==> config.mk <==
export PLATFORM = asap7
export DESIGN_NAME = elevator_call_scheduler
export DESIGN_NICKNAME = d
export VERILOG_FILES = /design/src/rtl/elevator_call_scheduler.sv
export SDC_FILE = /design/constraint.sdc
export NUM_CORES = 1
export LEC_CHECK = 0
export BUFFER_PORTS_ARGS = -buffer_cell BUFx4_ASAP7_75t_R
export CAP_MARGIN = 20
export CORE_MARGIN = 1
export CORE_UTILIZATION = 30
export CORNER = TC
export CTS_CLUSTER_DIAMETER = 50
export DETAILED_ROUTE_END_ITERATION = 6
export SKIP_CTS_REPAIR_TIMING = 1
export SLEW_MARGIN = 10
export SYNTH_ARGS = -nofsm -noshare
export SYNTH_HDL_FRONTEND = slang
export SYNTH_SLANG_ARGS = --single-unit
==> constraint.sdc <==
# times in ps, capacitances in fF
create_clock -name clk -period 310 [get_ports clk]
set_input_delay 46.5 -clock clk [delete_from_list [all_inputs] [get_ports clk]]
set_output_delay 46.5 -clock clk [all_outputs]
set_load 0.5 [all_outputs]
==> src/rtl/elevator_call_scheduler.sv <==
// elevator_call_scheduler
// Latches floor calls into a pending bitmap and serves them in LOOK order:
// keep sweeping in the current direction, reverse only when nothing lies
// ahead. Each destination is issued to the car controller, and the door is
// held open for DOOR_CYCLES cycles after every stop.
module elevator_call_scheduler #(
    parameter int NUM_FLOORS  = 16,
    parameter int DOOR_CYCLES = 8
) (
    input  logic                  clk,
    input  logic                  reset_n,
    input  logic [NUM_FLOORS-1:0] call_btn,
    input  logic [3:0]            current_floor,
    input  logic                  reached_dest,
    output logic [3:0]            target_floor,
    output logic                  target_valid,
    output logic [NUM_FLOORS-1:0] pending,
    output logic                  dir_up,
    output logic                  door_open,
    output logic                  busy
);

    typedef enum logic [1:0] {
        IDLE,
        SELECT,
        DISPATCH,
        DOOR
    } state_t;

    localparam int CNT_W = (DOOR_CYCLES > 1) ? $clog2(DOOR_CYCLES) : 1;
    localparam logic [CNT_W-1:0] CNT_LOAD = CNT_W'(DOOR_CYCLES - 1);

    state_t                  state;
    state_t                  state_nxt;
    logic [CNT_W-1:0]        door_cnt;
    logic [CNT_W-1:0]        door_cnt_nxt;
    logic [3:0]              target_nxt;
    logic                    valid_nxt;
    logic                    dir_nxt;
    logic                    door_nxt;
    logic [NUM_FLOORS-1:0]   pending_nxt;
    logic [NUM_FLOORS-1:0]   clr;
    logic [NUM_FLOORS-1:0]   latch_mask;

    // Results of the LOOK search over the registered pending bitmap.
    logic                    here_hit;
    logic                    door_call;
    logic                    above_found;
    logic [3:0]              above_floor;
    logic                    below_found;
    logic [3:0]              below_floor;
    logic                    any_pending;

    // One-hot bit for a floor number; loops avoid indexing with a 4-bit bus
    // into a vector that may be narrower than 16 bits.
    function automatic logic [NUM_FLOORS-1:0] floor_bit(input logic [3:0] floor);
        logic [NUM_FLOORS-1:0] onehot;
        onehot = '0;
        for (int i = 0; i < NUM_FLOORS; i++) begin
            if (4'(i) == floor) begin
                onehot[i] = 1'b1;
            end
        end
        return onehot;
    endfunction

    assign any_pending = |pending;

    // Locate the nearest pending floor above and below the car, and flag calls at the car's floor.
    always_comb begin
        // NOTE: every signal assigned in a combinational block gets a default
        // first, so no path leaves it unassigned and no latch is inferred.
        here_hit    = 1'b0;
        door_call   = 1'b0;
        above_found = 1'b0;
        above_floor = '0;
        below_found = 1'b0;
        below_floor = '0;
        // Descending scan: the last hit is the lowest floor above the car.
        for (int i = NUM_FLOORS - 1; i >= 0; i--) begin
            if (pending[i] && (4'(i) > current_floor)) begin
                above_found = 1'b1;
                above_floor = 4'(i);
            end
        end
        // Ascending scan: the last hit is the highest floor below the car.
        for (int i = 0; i < NUM_FLOORS; i++) begin
            if (pending[i] && (4'(i) < current_floor)) begin
                below_found = 1'b1;
                below_floor = 4'(i);
            end
            if (4'(i) == current_floor) begin
                here_hit  = pending[i];
                door_call = call_btn[i];
            end
        end
    end

    // State register.
    always_ff @(posedge clk or negedge reset_n) begin
        if (!reset_n) begin
            state <= IDLE;
        end else begin
            // NOTE: clocked state uses non-blocking assignments so every
            // register samples its pre-edge inputs, independent of block order.
            state <= state_nxt;
        end
    end

    // Next-state decision.
    always_comb begin
        state_nxt = state;
        case (state)
            IDLE: begin
                if (any_pending) begin
                    state_nxt = SELECT;
                end
            end
            SELECT: begin
                if (!any_pending) begin
                    state_nxt = IDLE;
                end else if (here_hit) begin
                    state_nxt = DOOR;
                end else begin
                    state_nxt = DISPATCH;
                end
            end
            DISPATCH: begin
                if (reached_dest) begin
                    state_nxt = DOOR;
                end
            end
            DOOR: begin
                // A fresh call at this floor keeps the door open instead of leaving.
                if (!door_call && (door_cnt == '0)) begin
                    state_nxt = any_pending ? SELECT : IDLE;
                end
            end
            default: state_nxt = IDLE;
        endcase
    end

    // Next values of the registered outputs, the request clear and the busy decode.
    always_comb begin
        target_nxt   = target_floor;
        valid_nxt    = target_valid;
        dir_nxt      = dir_up;
        door_nxt     = door_open;
        door_cnt_nxt = door_cnt;
        clr          = '0;
        latch_mask   = '1;
        busy         = (state != IDLE);
        case (state)
            SELECT: begin
                if (any_pending) begin
                    if (here_hit) begin
                        // Already at a requested floor: open the door, no move needed.
                        clr          = floor_bit(current_floor);
                        door_nxt     = 1'b1;
                        door_cnt_nxt = CNT_LOAD;
                    end else begin
                        if (dir_up) begin
                            if (above_found) begin
                                target_nxt = above_floor;
                            end else begin
                                target_nxt = below_floor;
                                dir_nxt    = 1'b0;
                            end
                        end else begin
                            if (below_found) begin
                                target_nxt = below_floor;
                            end else begin
                                target_nxt = above_floor;
                                dir_nxt    = 1'b1;
                            end
                        end
                        valid_nxt = 1'b1;
                    end
                end
            end
            DISPATCH: begin
                if (reached_dest) begin
                    valid_nxt    = 1'b0;
                    clr          = floor_bit(target_floor);
                    door_nxt     = 1'b1;
                    door_cnt_nxt = CNT_LOAD;
                end
            end
            DOOR: begin
                latch_mask = ~floor_bit(current_floor);
                if (door_call) begin
                    door_cnt_nxt = CNT_LOAD;
                end else if (door_cnt == '0) begin
                    door_nxt = 1'b0;
                end else begin
                    door_cnt_nxt = door_cnt - CNT_W'(1);
                end
            end
            default: ;
        endcase
        // The clear is applied last so it beats a same-cycle call on that floor.
        pending_nxt = (pending | (call_btn & latch_mask)) & ~clr;
    end

    // Output and datapath registers; reset drops everything asynchronously.
    always_ff @(posedge clk or negedge reset_n) begin
        if (!reset_n) begin
            pending      <= '0;
            target_floor <= '0;
            target_valid <= 1'b0;
            dir_up       <= 1'b1;
            door_open    <= 1'b0;
            door_cnt     <= '0;
        end else begin
            pending      <= pending_nxt;
            target_floor <= target_nxt;
            target_valid <= valid_nxt;
            dir_up       <= dir_nxt;
            door_open    <= door_nxt;
            door_cnt     <= door_cnt_nxt;
        end
    end

endmodule

---- Yosys cells after proc, flatten, opt, wreduce, memory -nomap -nowiden ----
Cells that the tools add are included.
cells by class
  $add $sub $neg .......................... 1
  magnitude comparators ................... 30
  eq/ne operators ......................... 42
  mux-type cells .......................... 173
  bitwise gates (word level) .............. 6
  reduce and logical (&&, ||, !) cells .... 45
operator list
  operator                                                               number
  1-bit two-way mux                                                      124
  4-bit two-way mux                                                      31
  4-bit equality test (first input constant)                             16
  16-bit two-way mux                                                     4
  16-bit bitwise AND                                                     2
  3-bit by 4-bit equality test with 1-bit output (first input constant)  8
  4-bit > comparator (first input constant)                              8
  16-bit inverter                                                        2
  16-bit case mux with 2 select lines                                    1
  1-bit logical AND                                                      31
  4-bit < comparator (first input constant)                              7
  2-bit by 4-bit equality test with 1-bit output (first input constant)  4
  3-bit by 4-bit > comparator with 1-bit output (first input constant)   4
  3-bit by 4-bit < comparator with 1-bit output (first input constant)   4
  2-bit inequality test (second input constant)                          8
  16-bit OR                                                              1
  16-bit OR reduction                                                    1
  3-bit two-way mux                                                      5
  3-bit case mux with 3 select lines                                     1
  1-bit by 4-bit equality test with 1-bit output (first input constant)  2
  2-bit by 4-bit > comparator with 1-bit output (first input constant)   2
  4-bit logical NOT                                                      2
  1-bit by 4-bit < comparator with 1-bit output (first input constant)   2
  2-bit by 4-bit < comparator with 1-bit output (first input constant)   2
  19 further kinds                                                       25
word-level totals
  register bits after elaboration ......... 28
  input bits .............................. 23
  output and inout bits ................... 24
  word-level logic and storage cells ...... 304

---- Longest topological paths before layout ----
  word-level depth ........................ 22
  depth in mapped cells ................... 10
  gate-level depth less buffers ........... 7

---- Worst setup path before layout ----
OpenSTA, ideal clock, no wires.
  kind .................................... input -> register
  start ................................... in current_floor[0]
  end ..................................... reg door_cnt[1]
  setup time .............................. 28.4 ps
  data arrival time ....................... 299.2 ps
  required time ........................... 281.6 ps
  setup slack ............................. -17.7 ps
  cell stages on the path ................. 9
  path buffers ............................ 3
  cells stage by stage .................... BUFx6f BUFx3 NAND2x1 OA33x2 AND5x1 AO32x1 BUFx2 AO221x1 AOI22x1
between the ends
  cells in the longest elaborated chain, start to end .. 19
  elaborated cells on any way between the ends .. 53
  classes of those cells .................. 17 x eq/ne; 34 x mux; 2 x reduce/logical
RTL lines
  element                                                                                     line  RTL
  start: declaration                                                                          13    input logic [3:0] current_floor,
  4-bit logical NOT                                                                           92    if (4'(i) == current_floor) begin
  1-bit two-way mux (16 in series)                                                            92
  3-bit inequality test (no line) (tied with other cells)                                     --
  5-bit AND reduction (no line) / 3-bit case mux with 3 select lines (equally long branches)  --
  end signal: assignment                                                                      220   door_cnt <= door_cnt_nxt;
  end: declaration                                                                            35    logic [CNT_W-1:0] door_cnt;
Parallel ways exist; a longest one is shown, timed or not.
A chain may end at the register's enable or synchronous reset.

---- Final worst setup path ----
  start ................................... reg pending[11]
  end ..................................... reg target_floor[2]
between the ends
  cells in the longest elaborated chain, start to end .. 14
  elaborated cells on any way between the ends .. 43
  classes of those cells .................. 38 x mux; 1 x bitwise; 4 x reduce/logical
RTL lines
  element                                                                       line      RTL
  start: declaration                                                            17        output logic [NUM_FLOORS-1:0] pending,
  start signal: assignment                                                      215       pending <= pending_nxt;
  1-bit logical AND                                                             81        if (pending[i] && (4'(i) > current_floor)) begin
  4-bit two-way mux / 1-bit two-way mux (equally long branches) (11 in series)  81
  4-bit two-way mux, on equally long branches                                   170, 163
  4-bit two-way mux                                                             162       if (dir_up) begin
  end signal: assignment                                                        216       target_floor <= target_nxt;
  end: declaration                                                              15        output logic [3:0] target_floor,
Parallel ways exist; a longest one is shown, timed or not.

==> impl_metrics.toml <==
[outcome]
status = "finished with violations"
violations = "negative setup slack"

[worst_setup_path]
startpoint = "pending[11]$_DFF_PN0_"
slowest_stage = "DFFASRHQNx1"
cp_top_family = "compound AO/OA/AOI/OAI gates"
critPathRequiredTime_ps = 353
reg2reg_to = "target_floor[2]$_DFFE_PN0P_"
cp-endpoint = "target_floor[2]$_DFFE_PN0P_"
crit_buf_inv = 0
max_stage_delay_ps = 86
start_kind = "register"
worst-endpoint-arrival_ps = 364
r2r-start = "pending[11]$_DFF_PN0_"
rr_worst_depth = 7
crit_cells = 7
crit_fanout = 6
crit_path_end_kind = "register"
crit_type = "register to register"
crit_path_cell_trace = "OA211x2 > AO221x1 > AND4x1 > AND4x1 > AO21x1 > AO221x1 > OA21x2"
worst-r2r-setup-slack_ps = -11

[cts]
path_clk_slew_ps = 32
cts_buffers = 3
ctsLongestPathBuffers = 2
clock-sinks = 28
cts-root-buf = "BUFx4"
cts_tree = "built"
htreeDepth = 1
clk_latency_ps = 59

[layout]
layout-drive-gt1-share_pct = 46.97
nFillCells = 743
final_common_cell = "BUFx3"
fin_area_um2 = 60.17
mostFrequentLayoutCells = "89 x BUFx3, 49 x BUFx4, 44 x AO21x1"
num-nets-final = 552
antenna_cells = 0
fin_util_pct = 41.87
area_delta_synth_final_pct = 35.36

[floorplan]
core.rowCount = 44
start_util_pct = 30.94
dieArea_um2 = 200.8
die_x_um = 14.17
design.core.area_um2 = 143.7
fp.dieH_um = 14.17
io_pins = 47

[place]
numPortBuffers = 46
placed_cell_area_um2 = 59.44
hpwl_um = 1229
place_congestion = 0.6254

[power_and_ir_drop]
power_density_nw_per_um2 = 5643
p_leak_nw = 59.09
vdd_drop_max_uv = 2055

[min_path]
hp-class = "input port to asynchronous set/reset pin"

[timing]
fin_skew_ps = 4.650
slew_viol_final = 0
period_needed_ps = 320.9
tns_ps = -33.92
fmax_ghz = 3.116
grt_setup_unrepaired = "true"
finalHoldViolCount = 0
finalCritPeriodShare_pct = 103.5
slew_headroom_pct = 73.16
timing.final.ws_setup_ps = -10.88
worstMarginPinSlew_ps = 85.89
setup_violations = 4

[routing]
viasPerCell = 7.659
vias = 4718
drtAntennaViolNets = 0
wl_m4_um = 194
avgRoutedWirePerCell_um = 2.461
firstDrtPassIters = 4
dr_wl_m3_um = 718
drt_iter0_markers = 95
drt_wl_total_um = 1516
m2_length_um = 570
drc = 0

[global_route]
grt_max_degree = 29
grt_pass1_vias = 4122
grt_overflow = 0
grt_first_pass_wirelength_um = 2259
track_usage_pct = 9.153

[synthesis]
synthTopCellsByArea = "DFFASRHQNx1 24%, AO21x1 8.7%, OA211x2 7.1%, OR3x1 6.5%, NAND2x1 5.1%"
synth-seq-cells = 28
syn-cell-area_um2 = 44.45
yosysTopAreaCellShare_pct = 23.88
synth.distinct_cells = 37
yosys_warnings = 1
synth_top_area_cell = "DFFASRHQNx1"
yosysSeqAreaShare_pct = 23.88
postSynthCellCount = 382
syn_avg_cell_area_um2 = 0.1164

[job]
cap_violations = 0
worst min path at each step:
stage            start                  endpoint  slack (ps)  depth (start not counted)
5_1_grt        reset_n  target_valid$_DFFE_PN0P_          11                          2
2_1_floorplan  reset_n        dir_up$_DFFE_PN1P_          20                          0
3_3_place_gp   reset_n      pending[4]$_DFF_PN0_          63                          1
4_1_cts        reset_n  target_valid$_DFFE_PN0P_          -3                          1
6_report       reset_n      pending[4]$_DFF_PN0_          10                          2
3_5_place_dp   reset_n  target_valid$_DFFE_PN0P_          63                          1
cell usage after synthesis:
cell type	number
OAI21x1	12
TIEHIx1	1
AND3x1	11
OR4x1	14
AND4x1	10
AOI211x1	2
AO221x1	7
OAI22x1	2
OR2x2	14
OR5x1	1
OA211x2	27
AND2x2	20
AO222x2	1
BUFx3	3
INVx1	38
OA31x2	3
NOR2x1	8
AO22x1	2
BUFx4f	1
BUFx2	20
AO21x1	44
AO32x1	7
AOI22x1	3
OA222x2	1
BUFx6f	3
NAND2x1	26
OA21x2	19
AOI21x1	6
XNOR2x2	2
OA22x2	2
NAND3x1	2
AO22x2	1
OR3x1	33
AO211x2	1
OA33x2	5
DFFASRHQNx1	28
AND5x1	2
metrics by stage:
stage	power, mW	hold WS [ps]	setup slack (ps)	cells
after floorplan	0.2290	19.83	0.05970	409
after global placement	0.2832	63.26	-22.20	608
after detailed placement	0.2852	63.27	-25.33	608
after CTS	0.3374	-3.014	-10.10	612
after global routing	0.3510	10.68	-19.05	616
final	0.3396	10.33	-10.88	616
kinds of logic (layout without fill, tap and decap cells):
group | count (synthesis) | after routing | share of synthesized area, %
XOR/XNOR | 2 | 2 | 0.7215
buffers and inverters | 65 | 184 | 8.855
flip-flops | 28 | 28 | 23.88
AND/OR/NAND/NOR | 141 | 141 | 29.06
AO/OA/AOI/OAI | 145 | 145 | 37.39
other | 1 | 28 | 0.09839
metal layers:
| metal | GRT usage (%) | up-vias | share of wire (%) |
|---|---|---|---|
| M7 | 0 | - | 0 |
| M6 | 0 | 0 | 0 |
| M5 | 1.492 | 0 | 2.2 |
| M4 | 3.182 | 37 | 13 |
| M3 | 17.88 | 401 | 47 |
| M2 | 21.81 | 2597 | 38 |
| M1 | - | 1683 | - |
flip-flops by register name, indices dropped and copies added, names as in the netlist:
register	count
dir_up	1
door_cnt	3
target_floor	4
door_open	1
target_valid	1
state	2
pending	16
power by group:
| part | internal (mW) | total (mW) | switching [mW] |
|---|---|---|---|
| registers | 0.108 | 0.126 | 0.0173 |
| clock network | 0.0192 | 0.0548 | 0.0356 |
| logic | 0.0813 | 0.159 | 0.0776 |
area by class of cell:
cell class / count / area, um^2 / share of cell area (%)
multi-input cells: 288 / 30.30 / 50.35
clock buffers: 3 / 0.3062 / 0.5088
inverters: 38 / 1.662 / 2.762
well taps: 88 / 2.566 / 4.265
clock inverters: 1 / 0.07290 / 0.1212
tie cells: 28 / 1.225 / 2.035
repair buffers: 142 / 13.43 / 22.32
flip-flops and latches: 28 / 10.61 / 17.64
No activity file was read; power rests on OpenSTA's default activity.
